File: src/rtl/cpu_pkg.sv
// Shared definitions for the multicycle CPU.
// PC-source encodings, fetch FSM states and the reset PC.
package cpu_pkg;

   localparam logic [1:0] PCSRC_ALU    = 2'd0;
   localparam logic [1:0] PCSRC_ALUOUT = 2'd1;
   localparam logic [1:0] PCSRC_JUMP   = 2'd2;
   localparam logic [1:0] PCSRC_REG    = 2'd3;

   localparam logic [31:0] RESET_PC_DEF = 32'h0000_0000;

   typedef enum logic {
      FETCH_IDLE,
      FETCH_BUSY
   } fetch_state_e;

endpackage

File: src/rtl/pc_next_mux.sv
// Next-PC source select and word-alignment check.
// Purely combinational; the top applies the result on pc_en.
module pc_next_mux
   import cpu_pkg::*;
#(
   parameter int ADDR_W = 32
) (
   input  logic [1:0]        pc_src_i,
   input  logic [ADDR_W-1:0] alu_result_i,
   input  logic [ADDR_W-1:0] alu_out_i,
   input  logic [ADDR_W-1:0] rf_read1_i,
   input  logic [3:0]        pc_hi_i,
   input  logic [25:0]       target26_i,
   output logic [ADDR_W-1:0] next_pc_o,
   output logic              misalign_o
);

   logic [ADDR_W-1:0] jump_tgt;

   assign jump_tgt = {pc_hi_i, target26_i, 2'b00};

   always_comb begin
      next_pc_o = alu_result_i;
      unique case (pc_src_i)
         PCSRC_ALU:    next_pc_o = alu_result_i;
         PCSRC_ALUOUT: next_pc_o = alu_out_i;
         PCSRC_JUMP:   next_pc_o = jump_tgt;
         PCSRC_REG:    next_pc_o = rf_read1_i;
         default:      next_pc_o = alu_result_i;
      endcase
   end

   assign misalign_o = (next_pc_o[1:0] != 2'b00);

endmodule

File: src/rtl/instr_fetch_unit.sv
// Fetch stage: PC and IR registers, imem req/ack fetch FSM,
// IR field decode and sticky misalign / fetch-overlap flags.
module instr_fetch_unit
   import cpu_pkg::*;
#(
   parameter int                ADDR_W   = 32,
   parameter logic [ADDR_W-1:0] RESET_PC = RESET_PC_DEF
) (
   input  logic              clk,
   input  logic              rst_n,
   input  logic              PCWrite,
   input  logic              PCWriteCond,
   input  logic              branch_taken,
   input  logic [1:0]        PCSource,
   input  logic              IRWrite,
   input  logic [ADDR_W-1:0] alu_result,
   input  logic [ADDR_W-1:0] alu_out,
   input  logic [ADDR_W-1:0] rf_read1,
   output logic              imem_req,
   output logic [ADDR_W-1:0] imem_addr,
   input  logic              imem_ack,
   input  logic [31:0]       imem_rdata,
   output logic [ADDR_W-1:0] pc,
   output logic [31:0]       ir,
   output logic [5:0]        OP,
   output logic [5:0]        funct,
   output logic [4:0]        rs,
   output logic [4:0]        rt,
   output logic [4:0]        rd,
   output logic [4:0]        shamt,
   output logic [15:0]       imm16,
   output logic              fetch_stall,
   output logic              misalign_err,
   output logic              fetch_err
);

   fetch_state_e      state_q, state_d;
   logic [ADDR_W-1:0] pc_q, pc_d;
   logic [ADDR_W-1:0] faddr_q, faddr_d;
   logic [31:0]       ir_q, ir_d;
   logic              mis_q, mis_d;
   logic              ferr_q, ferr_d;
   logic [ADDR_W-1:0] next_pc;
   logic              next_mis;
   logic              pc_en;

   pc_next_mux #(.ADDR_W(ADDR_W)) u_mux (
      .pc_src_i     (PCSource),
      .alu_result_i (alu_result),
      .alu_out_i    (alu_out),
      .rf_read1_i   (rf_read1),
      .pc_hi_i      (pc_q[ADDR_W-1 -: 4]),
      .target26_i   (ir_q[25:0]),
      .next_pc_o    (next_pc),
      .misalign_o   (next_mis)
   );

   assign pc_en = PCWrite | (PCWriteCond & branch_taken);

   always_comb begin
      state_d  = state_q;
      pc_d     = pc_q;
      faddr_d  = faddr_q;
      ir_d     = ir_q;
      mis_d    = mis_q;
      ferr_d   = ferr_q;
      imem_req = 1'b0;
      unique case (state_q)
         FETCH_IDLE: begin
            if (pc_en) begin
               pc_d = {next_pc[ADDR_W-1:2], 2'b00};
               if (next_mis) mis_d = 1'b1;
            end
            if (IRWrite) begin
               faddr_d = pc_q;
               state_d = FETCH_BUSY;
            end
         end
         FETCH_BUSY: begin
            imem_req = 1'b1;
            if (IRWrite) ferr_d = 1'b1;
            if (imem_ack) begin
               ir_d    = imem_rdata;
               state_d = FETCH_IDLE;
            end
         end
         default: state_d = FETCH_IDLE;
      endcase
   end

   always_ff @(posedge clk or negedge rst_n) begin
      if (!rst_n) begin
         state_q <= FETCH_IDLE;
         pc_q    <= RESET_PC;
         faddr_q <= '0;
         ir_q    <= '0;
         mis_q   <= 1'b0;
         ferr_q  <= 1'b0;
      end else begin
         state_q <= state_d;
         pc_q    <= pc_d;
         faddr_q <= faddr_d;
         ir_q    <= ir_d;
         mis_q   <= mis_d;
         ferr_q  <= ferr_d;
      end
   end

   assign imem_addr    = faddr_q;
   assign fetch_stall  = (state_q == FETCH_BUSY);
   assign pc           = pc_q;
   assign ir           = ir_q;
   assign misalign_err = mis_q;
   assign fetch_err    = ferr_q;

   assign OP    = ir_q[31:26];
   assign rs    = ir_q[25:21];
   assign rt    = ir_q[20:16];
   assign rd    = ir_q[15:11];
   assign shamt = ir_q[10:6];
   assign funct = ir_q[5:0];
   assign imm16 = ir_q[15:0];

endmodule

File: config.mk
export PLATFORM = asap7
export DESIGN_NAME = instr_fetch_unit
export DESIGN_NICKNAME = d
export VERILOG_FILES = /design/src/rtl/cpu_pkg.sv /design/src/rtl/pc_next_mux.sv /design/src/rtl/instr_fetch_unit.sv
export SDC_FILE = /design/constraint.sdc
export NUM_CORES = 1
export LEC_CHECK = 0
export BUFFER_PORTS_ARGS = -buffer_cell BUFx4_ASAP7_75t_R
export CORE_MARGIN = 2
export CORE_UTILIZATION = 54
export CORNER = TC
export CTS_CLUSTER_SIZE = 14
export DETAILED_ROUTE_END_ITERATION = 10
export PLACE_DENSITY = 0.88
export SYNTH_ARGS = -nofsm -noshare
export SYNTH_HDL_FRONTEND = slang
export SYNTH_SLANG_ARGS = --single-unit
export TNS_END_PERCENT = 30
File: constraint.sdc
# times in ps, capacitances in fF
create_clock -name clk -period 280 [get_ports clk]
set_input_delay 42 -clock clk [delete_from_list [all_inputs] [get_ports clk]]
set_output_delay 42 -clock clk [all_outputs]
set_load 1 [all_outputs]
; ---- Yosys cells after proc, flatten, opt, wreduce, memory -nomap -nowiden
; Index checks and enable logic that the tools add are counted.
[word_totals]
reg_bits = 95
in_bits = 137
out_inout_bits = 148
wordCells = 27
[classes]
eq_ne = 3
muxes = 5
bitwise = 4
reduce_logical = 8
[op_table]
columns = cell, count
row1 = 32-bit case mux with 4 select lines, 1
row2 = 2-bit AND reduction, 4
row3 = 3-bit AND reduction, 2
row4 = "2-bit equality test, second input constant", 2
row5 = 1-bit 2-to-1 mux, 3
row6 = "2-bit by 1-bit equality test with 1-bit output, second input constant", 1
row7 = 2-bit zero test, 1
row8 = 1-bit inverter, 2
row9 = 1-bit case mux with 2 select lines, 1
row10 = 2-bit nonzero test, 1
row11 = 1-bit AND, 1
row12 = 1-bit bitwise OR, 1

; ---- Longest topological paths before layout
; Gate-level depths: netlist (run 1).
[logic_depth]
ltp_word = 4
ltp_mapped = 6
depth_no_buf = 4

; ---- Modules after synthesis
; Synthesis (run 1) repeated with hierarchy kept, for this count alone.
[unflattened]
hier_cells = 699
area_unflattened_um2 = 85.380
[by_module_without_submodules]
columns = mod, instances, cells_per_inst, area_per_inst_um2
row1 = instr_fetch_unit, 1, 461, 65.202
row2 = pc_next_mux, 1, 238, 20.179

; ---- Worst setup path before layout (run 1)
; OpenSTA, ideal clock, no wires.
[synth_path]
kind = register to register
start = reg state_q, in the netlist fetch_stall
end = reg state_q, in the netlist fetch_stall
arrival_time_ps = 174.2
required_ps = 261.2
path_slack_ps = 87.0
stages_incl_launch_ff = 6
n_path_buf = 2
synth_period_minus_slack_ps = 193.0
cell_sequence = DFFASRHQNx1 > BUFx3 > INVx2 > NAND2x1 > BUFx3 > OA21x2
[synth_via]
elab_chain_len = 2
[synth_rtl]
columns = item, line
row1 = from (decl), instr_fetch_unit.sv:37  ; fetch_state_e state_q, state_d;
row2 = from (signal assigned), instr_fetch_unit.sv:100  ; state_q <= state_d;
row3 = 1-bit inverter (no line), n/a
row4 = 1-bit case mux with 2 select lines (*), instr_fetch_unit.sv:68  ; unique case (state_q)
row5 = named net state_d, instr_fetch_unit.sv:37
; Mark *: on every way through the listed nets, which the timed path passes. The rest lies on a longest branch.
; A chain may end at the register's enable or synchronous reset.

; ---- Worst setup path in the final report (run 1)
[layout_path]
start = reg state_q, in the netlist fetch_stall
end = out imem_req
[layout_via]
elab_chain_len = 1
[layout_rtl]
columns = item, line
row1 = 1-bit 2-to-1 mux, instr_fetch_unit.sv:68
row2 = to (decl), instr_fetch_unit.sv:19  ; output logic imem_req,
; Every way passes these cells.

==> flow_summary_export.csv, run 1 <==
group,metric,value,unit
drt,drt-initial-drc-count,179,
logic_synthesis,syn_area,84.36,um2
power,power.net_switching,0.5109,mW
layout,drive_gt1_frac,0.4490,
drt,num_vias,6749,
logic_synthesis,synth_top_area_share,0.4269,
layout,finalNonFillerCells,1061,
drt,wl_per_cell,2.212,um
power,seq_power_share,0.370,
cts,clk_pin_slew,30,ps
layout,nets,1103,
critical_path,critPathMaxFanout,35,
sta,rsz0062_at_grt,"false",
critical_path,path_cells,"INVx2 > BUFx10 > BUFx4",
hold_path,min_path_type,"in -> async",
floorplanning,core-area,150.9,um2
critical_path,crit_slowest_cell,"DFFASRHQNx1",
logic_synthesis,yosys.area.top_type,"DFFASRHQNx1",
power,p_int,1.058,mW
drt,drcViolationCount,0,
outcome,status,"completed",
cts,clock-sinks,95,
critical_path,cp-start-kind,"flip-flop",
placement,io_buffers,280,
placement,gp_congestion,0.5899,
critical_path,critPathMaxStageDelay,70,ps
floorplanning,rows,45,
sta,fin_crit_sh,0.9468,
cts,cts_root_buf,"BUFx4",
drt,avgViaCountPerCell,6.361,
global_route,grt_pass1_vias,6334,
sta,worstMarginPinSlew,123.5,ps
run,maxCapViolCount,0,
critical_path,cp_top_family,"buffers and inverters",
layout,syn_to_final_growth,38.00,%
critical_path,r2r_slack,50,ps
critical_path,cp_num_buf_inv,3,
sta,fin_ws,14.91,ps
placement,dp_hpwl,1949,um
sta,final_hold_viol_count,0,
logic_synthesis,synth_seq_area_share,0.4269,
logic_synthesis,synthDistinctLibCells,22,
placement,post-place-cells,1041,
logic_synthesis,postSynthAreaPerCell,0.1296,um2
logic_synthesis,synth_area_leaders,"DFFASRHQNx1 43%, NAND2x1 11%, BUFx2 6.9%, AO31x2 6.9%, INVx1 6.2%",
power,combPwrFrac,0.483,
cts,cts_buffer_depth,2,
drt,ant_nets,0,
critical_path,required,238,ps
sta,max_freq,3772,MHz
critical_path,crit_type,"reg -> out",
sta,drv_slew,0,
critical_path,cp-end-kind,"primary output",
drt,firstDrtPassIters,2,
floorplanning,fp.dieArea,272.2,um2
sta,fin_worst_skew,5.176,ps
sta,relSlewSlack,0.6142,
floorplanning,initial_core_util,0.5590,
sta,setup_tns,0,ps
floorplanning,die_x,16.50,um
critical_path,crit_arrival,223,ps
global_route,grtUsageTotal,0.1031,
power,leakagePower,88.17,nW
power,peakVddDrop,0.003757,V
logic_synthesis,ys_warn_count,1,
floorplanning,die_h,16.50,um
global_route,overflow,0,
cts,insertion_delay,67,ps
global_route,grt_start_max_net_pins,61,
sta,period_needed,265.1,ps
layout,diodes,0,
layout,num-fill-cells,745,
power,switching_share,0.3257,
cts,htreeDepth,3,
logic_synthesis,ys_ff_latch,95,
power,clockPowerShare,0.147,
cts,cts_buffers,9,
power,powerDensity,13470,nW/um2
drt,totalWireLength,2347,um
global_route,grt_pass1_wl,3478,um
floorplanning,io_pins,285,
sta,setup_viol,0,
placement,pre_cts_ws,54.45,ps
logic_synthesis,netlist_instances,651,
cts,cts_tree,"done",
[worst reg2reg max path, stage by stage, from the launching register on]
cell         delay, ps
DFFASRHQNx1         68
BUFx3               28
NAND2x1             14
BUFx10              35
NAND2x1             44
OA21x2              25
[timing repair]
action | CTS | global route
gates resized for setup | 0 | 1
setup buffers | 1 | 0
endpoints found under the hold margin | 45 | 2
hold buffers | 1 | 2
setup endpoints to repair | 2 | 2
[power groups by stage]
stage,Combinational [mW],Clock [mW],Sequential (mW)
2_1_floorplan,0.436,0,0.583
5_1_grt,0.800,0.245,0.587
6_report,0.757,0.231,0.580
3_3_place_gp,0.756,0,0.590
3_5_place_dp,0.762,0,0.593
4_1_cts,0.767,0.232,0.581
[worst paths after layout]
path                                      end  depth (start not counted)            from
worst max-delay path                 imem_req                          3     fetch_stall
worst min-delay path            imem_addr[10]                          2           rst_n
worst max register to register  imem_addr[25]                          5     fetch_stall
worst min register to register   misalign_err                          2    misalign_err
max in group asynchronous              ir[23]                          3           rst_n
min in group clk                       ir[28]                          3  imem_rdata[28]
[layout by cell type, fill, tap and decap left out]
master,synthesis,layout
AOI21x1,25,25
INVx3,0,2
OR2x2,2,2
AND3x1,31,31
OA21x2,33,33
INVx4,0,1
TIELOx1,1,4
OR3x1,2,2
BUFx3,9,8
BUFx4,0,289
INVx5,0,1
BUFx8,0,1
DFFASRHQNx1,95,95
NOR2x1,5,5
AO31x2,25,25
AO32x1,1,1
BUFx10,0,3
AND2x2,31,31
BUFx6f,1,6
BUFx2,80,4
AO21x1,46,46
INVx2,3,3
INVx1,119,119
AO22x1,4,4
NAND2x1,108,108
TIEHIx1,1,95
OA211x2,27,27
[flip-flops by register name, summed over array words and instances (netlist names)]
name and flops:
ir 32, imem_addr 30, pc 30, fetch_err 1, fetch_stall 1, misalign_err 1
[metal layers]
layer / global-route usage / wire [um]
M7: 0 / 0
M6: 0 / 0
M5: 0.07982 / 320
M4: 0.05964 / 361
M3: 0.1802 / 973
M2: 0.1959 / 691
[cell usage after synthesis]
cell         instances
OR3x1                2
BUFx3                9
OR2x2                2
AO32x1               1
NOR2x1               5
OA211x2             27
BUFx2               80
DFFASRHQNx1         95
AND2x2              31
TIELOx1              1
AOI21x1             25
NAND2x1            108
TIEHIx1              1
BUFx6f               1
INVx1              119
OA21x2              33
BUFx12f              2
AND3x1              31
INVx2                3
AO22x1               4
AO31x2              25
AO21x1              46
[metrics by stage]
step | hold slack, ps | util | instance area (um2) | total power [mW]
after global placement | 67.57 | 0.7578 | 114.4 | 1.346
after detailed placement | 67.84 | 0.7578 | 114.4 | 1.355
after global routing | 2.814 | 0.7715 | 116.4 | 1.632
after CTS | 0.8260 | 0.7701 | 116.2 | 1.579
after floorplan | 20.84 | - | 88.60 | 1.020
final | 4.366 | 0.7715 | 116.4 | 1.569
[kinds of logic after synthesis]
kind of cell,Yosys count,share of synthesized area
simple gates,179,0.1856
compound gates,161,0.2363
buf+inv,214,0.1502
flops,95,0.4269
other cells,2,0.001037
[area by class of cell]
cell class	count	area [um2]	area share
clock buffer	12	1.371	0.01177
clock inverter	4	0.3353	0.002880
inverter	122	5.380	0.04621
multi-input combinational	340	35.59	0.3057
sequential	95	36.01	0.3093
tap	90	2.624	0.02254
tie	99	4.330	0.03719
timing repair buffer	299	30.78	0.2644
(Power assumes the default switching activity.)
==> inputs of run 2 (changes only) <==
--- a/config.mk
+++ b/config.mk
@@ -6,12 +6,12 @@
 export NUM_CORES = 1
 export LEC_CHECK = 0
 export BUFFER_PORTS_ARGS = -buffer_cell BUFx4_ASAP7_75t_R
-export CORE_MARGIN = 2
 export CORE_UTILIZATION = 54
 export CORNER = TC
+export CTS_CLUSTER_DIAMETER = 8
 export CTS_CLUSTER_SIZE = 14
 export DETAILED_ROUTE_END_ITERATION = 10
-export PLACE_DENSITY = 0.88
+export PLACE_DENSITY = 0.95
 export SYNTH_ARGS = -nofsm -noshare
 export SYNTH_HDL_FRONTEND = slang
 export SYNTH_SLANG_ARGS = --single-unit
==> flow_summary_export.csv, run 2 (same netlist as run 1, synthesis figures left out) <==
group,metric,value,unit
global_route,overflow,0,
layout,utilization,0.7703,
power,seq_power_share,0.375,
drt,firstDrtPassIters,4,
floorplanning,die_h,14.50,um
placement,dp_hpwl,1748,um
cts,cts_buffer_depth,2,
critical_path,required,238,ps
power,clockPowerShare,0.140,
floorplanning,core-area,150.9,um2
power,power.total,1.554,mW
hold_path,min_path_type,"in -> async",
power,peakVddDrop,0.003892,V
sta,fin_ws,12.34,ps
drt,avgViaCountPerCell,6.375,
critical_path,critPathMaxFanout,36,
drt,ant_nets,0,
cts,htreeDepth,3,
power,powerDensity,13370,nW/um2
sta,drv_slew,0,
global_route,grt_pass1_vias,6572,
floorplanning,die_x,14.50,um
sta,setup_viol,0,
drt,drcViolationCount,0,
sta,max_freq,3736,MHz
drt,num_vias,6757,
power,p_int,1.052,mW
critical_path,cp-end-kind,"primary output",
critical_path,crit_arrival,226,ps
placement,post-place-cells,1043,
layout,finalInstanceArea,116.2,um2
global_route,grtUsageTotal,0.1228,
layout,syn_to_final_growth,37.80,%
layout,multi_input_area,35.59,um2
floorplanning,io_pins,285,
critical_path,cp-start-kind,"flip-flop",
cts,cts_buffers,9,
drt,wl_per_cell,2.012,um
power,leakagePower,88.00,nW
floorplanning,initial_core_util,0.5590,
global_route,grt_pass1_wl,3265,um
critical_path,crit_type,"reg -> out",
sta,hold_ws,4.537,ps
cts,cts_root_buf,"BUFx4",
layout,nets,1103,
sta,rsz0062_at_grt,"false",
floorplanning,rows,45,
outcome,status,"completed",
placement,pre_cts_ws,36.01,ps
placement,gp_congestion,0.5849,
sta,fin_worst_skew,4.922,ps
power,combPwrFrac,0.485,
cts,cts_tree,"done",
sta,fin_crit_sh,0.9559,
sta,final_hold_viol_count,0,
cts,insertion_delay,65,ps
sta,relSlewSlack,0.5887,
drt,totalWireLength,2133,um
global_route,grt_start_max_net_pins,46,
sta,setup_tns,0,ps
placement,placed_area,114.5,um2
power,switching_share,0.3230,
floorplanning,fp.dieArea,210.2,um2
placement,io_buffers,280,
cts,clk_pin_slew,27,ps
layout,diodes,0,
layout,num-fill-cells,753,
layout,final_common_cell,"BUFx4",
drt,drt-initial-drc-count,173,
sta,period_needed,267.7,ps
sta,worstMarginPinSlew,131.6,ps
layout,finalNonFillerCells,1060,
layout,layout_common_cells,"289 x BUFx4, 119 x INVx1, 108 x NAND2x1, 95 x DFFASRHQNx1, 95 x TIEHIx1",
cts,clock-sinks,95,
run,maxCapViolCount,0,
layout,drive_gt1_frac,0.4485,
layout,largest_reg_flops,32,
power,power.net_switching,0.5020,mW
layout,seq_area,36.01,um2
-- run 2: cell count changes in the layout (fill, tap and decap cells not counted), sizes merged --
cell,previous run,this run
INV,126,125
-- run 2: worst paths after layout --
check	depth (start not counted)	startpoint	to	slack, ps
max in group asynchronous	3	rst_n	pc[23]	177
setup / recovery	3	fetch_stall	imem_req	12
hold / removal	2	rst_n	pc[26]	5
hold reg to reg	2	misalign_err	misalign_err	68
setup reg to reg	4	fetch_stall	imem_addr[11]	42
min in group clk	2	IRWrite	fetch_err	5
-- run 2: area by class of cell --
cell class / count / area share
Tie cell: 99 / 0.03725
Inverter: 122 / 0.04628
Timing Repair Buffer: 299 / 0.2645
Multi-Input combinational cell: 340 / 0.3062
Clock buffer: 12 / 0.01154
Sequential cell: 95 / 0.3098
Tap cell: 90 / 0.02258
Clock inverter: 3 / 0.001881
-- run 2: what timing repair did --
| item | CTS | global route |
|---|---|---|
| setup endpoints to repair | 2 | 2 |
| hold buffers | 1 | 0 |
| pin swaps | 0 | 0 |
| endpoints found under the hold margin | 32 | 0 |
| resized for setup | 2 | 2 |
| setup buffers | 1 | 0 |
-- run 2: layer usage --
metal	track usage	routed length (um)
M2	0.2485	678
M3	0.2367	986
M4	0.05149	266
M5	0.07112	202
M6	0	0
M7	0	0
-- run 2: worst max-delay path, cell delays in order, from the launching register on --
cell and delay, ps:
DFFASRHQNx1 68, INVx2 17, BUFx6f 33, BUFx4 37
-- run 2: power groups by stage --
stage / logic, mW / registers (mW) / clock network (mW)
global placement: 0.745 / 0.592 / 0
detailed placement: 0.755 / 0.595 / 0
floorplan: 0.436 / 0.583 / 0
global route: 0.791 / 0.589 / 0.230
finish: 0.754 / 0.583 / 0.217
CTS: 0.760 / 0.583 / 0.218
==> inputs of run 3 (changes only) <==
--- a/config.mk
+++ b/config.mk
@@ -5,6 +5,7 @@
 export SDC_FILE = /design/constraint.sdc
 export NUM_CORES = 1
 export LEC_CHECK = 0
+export ABC_AREA = 1
 export BUFFER_PORTS_ARGS = -buffer_cell BUFx4_ASAP7_75t_R
 export CORE_UTILIZATION = 54
 export CORNER = TC
==> flow_summary_export.csv, run 3 <==
group,metric,value,unit
outcome,status,"completed",
floorplanning,core-area,156.9,um2
global_route,overflow,0,
critical_path,critPathMaxStageDelay,78,ps
layout,utilization,0.7576,
logic_synthesis,synth_flop_cell,"DFFASRHQNx1",
power,peakVddDrop,0.003860,V
floorplanning,rows,46,
critical_path,critPathMaxFanout,38,
logic_synthesis,synth.most_common_cell,"NAND2x1",
logic_synthesis,ys_warn_count,1,
global_route,grt_pass1_vias,6656,
placement,io_buffers,280,
cts,cts_root_buf,"BUFx4",
critical_path,r2r_slack,7,ps
critical_path,startpoint,"fetch_stall",
logic_synthesis,ys_top_cells_by_count,"108 x NAND2x1, 100 x INVx1, 95 x DFFASRHQNx1, 81 x BUFx2, 63 x AO21x1",
hold_path,min_path_cells,3,
cts,clk_pin_slew,32,ps
placement,dp_hpwl,1787,um
layout,layout_common_cells,"289 x BUFx4, 108 x NAND2x1, 100 x INVx1, 95 x DFFASRHQNx1, 95 x TIEHIx1",
layout,diodes,0,
sta,max_freq,3668,MHz
logic_synthesis,synth_area_leaders,"DFFASRHQNx1 41%, NAND2x1 11%, NAND3x1 10%, OAI21x1 7.7%, BUFx2 6.8%",
logic_synthesis,synth_seq_area_share,0.4150,
critical_path,reg2reg_to,"pc[29]",
global_route,grt_start_max_net_pins,57,
drt,wl_m2,689,um
logic_synthesis,postSynthAreaPerCell,0.1301,um2
logic_synthesis,ys_ff_latch,95,
sta,setup_tns,0,ps
critical_path,crit_type,"reg -> reg",
global_route,grt_pass1_wl,3343,um
layout,nets,1117,
sta,rsz0062_at_grt,"false",
critical_path,ff2ff_path_depth,5,
drt,firstDrtPassIters,4,
sta,fin_worst_skew,5.040,ps
floorplanning,io_pins,285,
sta,period_needed,272.6,ps
drt,totalWireLength,2192,um
critical_path,reg2reg_from,"fetch_stall",
drt,num_vias,6934,
sta,worstMarginPinSlew,115.1,ps
layout,largest_reg_flops,32,
logic_synthesis,syn_area,86.78,um2
sta,hold_ws,9.292,ps
critical_path,crit_slowest_cell,"DFFASRHQNx1",
power,power.total,1.499,mW
sta,fin_crit_sh,0.9736,
drt,m3_length,983,um
cts,insertion_delay,68,ps
hold_path,worstHoldEndpoint,"ir[24]",
floorplanning,initial_core_util,0.5530,
placement,placed_area,116.9,um2
drt,drcViolationCount,0,
hold_path,min_path_type,"in -> reg",
drt,avgViaCountPerCell,6.438,
global_route,grt_busiest_layer,"M2",
layout,syn_to_final_growth,37.01,%
drt,wl_per_cell,2.035,um
cts,cts_tree,"done",
placement,gp_congestion,0.5719,
hold_path,hp-start,"imem_rdata[24]",
layout,final_common_cell,"BUFx4",
power,leakagePower,87.23,nW
sta,drv_slew,0,
floorplanning,die_h,14.68,um
run,maxCapViolCount,0,
critical_path,cp-end-kind,"flip-flop",
cts,htreeDepth,3,
floorplanning,die_x,14.68,um
cts,cts_buffer_depth,2,
sta,final_hold_viol_count,0,
layout,drive_gt1_frac,0.3259,
global_route,grtUsagem4,0.05248,
drt,route.m4.wl,296,um
critical_path,required,329,ps
power,powerDensity,12600,nW/um2
global_route,m2_usage,0.2625,
sta,setup_viol,0,
floorplanning,fp.dieArea,215.4,um2
cts,clock-sinks,95,
global_route,grtUsageTotal,0.1246,
global_route,gr-usage-m3,0.2280,
logic_synthesis,yosys.area.top_type,"DFFASRHQNx1",
critical_path,path_cells,"INVx5 > NOR2x2 > BUFx6f > AND2x2 > AOI21x1",
sta,relSlewSlack,0.6402,
drt,drt-initial-drc-count,207,
layout,finalInstanceArea,118.9,um2
logic_synthesis,synthDistinctLibCells,23,
critical_path,crit_arrival,321,ps
cts,cts_setup_buffers,0,
cts,cts_buffers,9,
logic_synthesis,netlist_instances,667,
critical_path,cp-start-kind,"flip-flop",
logic_synthesis,async_flop_share,1.000,
logic_synthesis,synth_top_area_share,0.4150,
drt,ant_nets,0,
[run 3: changes by cell type after synthesis, moves of 5 or more]
cell | before | now
OAI21x1 | 0 | 57
NAND3x1 | 0 | 56
NOR2x1 | 5 | 40
OA21x2 | 33 | 1
AND2x2 | 31 | 2
OA211x2 | 27 | 0
AO31x2 | 25 | 0
INVx1 | 119 | 100
AO21x1 | 46 | 63
AOI21x1 | 25 | 9
AND3x1 | 31 | 36
[run 3: final cells by class]
class / instances / area (um2)
Timing Repair Buffer: 297 / 30.43
Fill cell: 791 / 38.04
Multi-Input combinational cell: 375 / 39.02
Inverter: 103 / 4.607
Sequential cell: 95 / 36.01
Clock buffer: 9 / 0.9185
Tap cell: 92 / 2.683
Tie cell: 99 / 4.330
Clock inverter: 7 / 0.9040
[run 3: logic make-up (layout without fill, tap and decap cells)]
group           after synthesis  after routing  share of synthesized area
other cells                   2             99                   0.001008
compound gates              130            130                     0.1534
flops                        95             95                     0.4150
buf+inv                     195            416                     0.1344
simple gates                245            245                     0.2962
[run 3: per-stage QoR]
step / std cells / worst slack [ps]
after floorplan: 764 / 58.44
after global placement: 1059 / 29.90
after global routing: 1077 / 0.1496
after detailed placement: 1059 / 26.49
after CTS: 1077 / 5.287
final: 1077 / 7.388
[run 3: where the power goes]
part           switching, mW  total, mW  internal (mW)
sequential            0.0645      0.551          0.486
combinational          0.329      0.723          0.395
clock                  0.151      0.224         0.0732
[run 3: timing repair]
item | CTS | global route
hold buffers | 3 | 0
resized for setup | 1 | 1
endpoints found under the hold margin | 21 | 0
endpoints found under the setup margin | 2 | 6
[run 3: worst max path at each step]
stage                          end
after floorplan             pc[18]
after global placement      pc[31]
after detailed placement    pc[29]
after CTS                 imem_req
after global routing      imem_req
final                       pc[29]
[run 3: layer usage]
layer,vias up,part of all wire
M3,617,0.45
M5,0,0.10
M7,-,0
M6,0,0
M4,204,0.14
M2,3556,0.31
M1,2557,-
[run 3: critical path, delay by kind of cell, from the launching register on]
family / cells / cell delay, ps
AOI/OAI and AO/OA: 1 / 14
buffers and inverters: 2 / 76
DFF: 1 / 78
and+or+nand+nor: 2 / 72
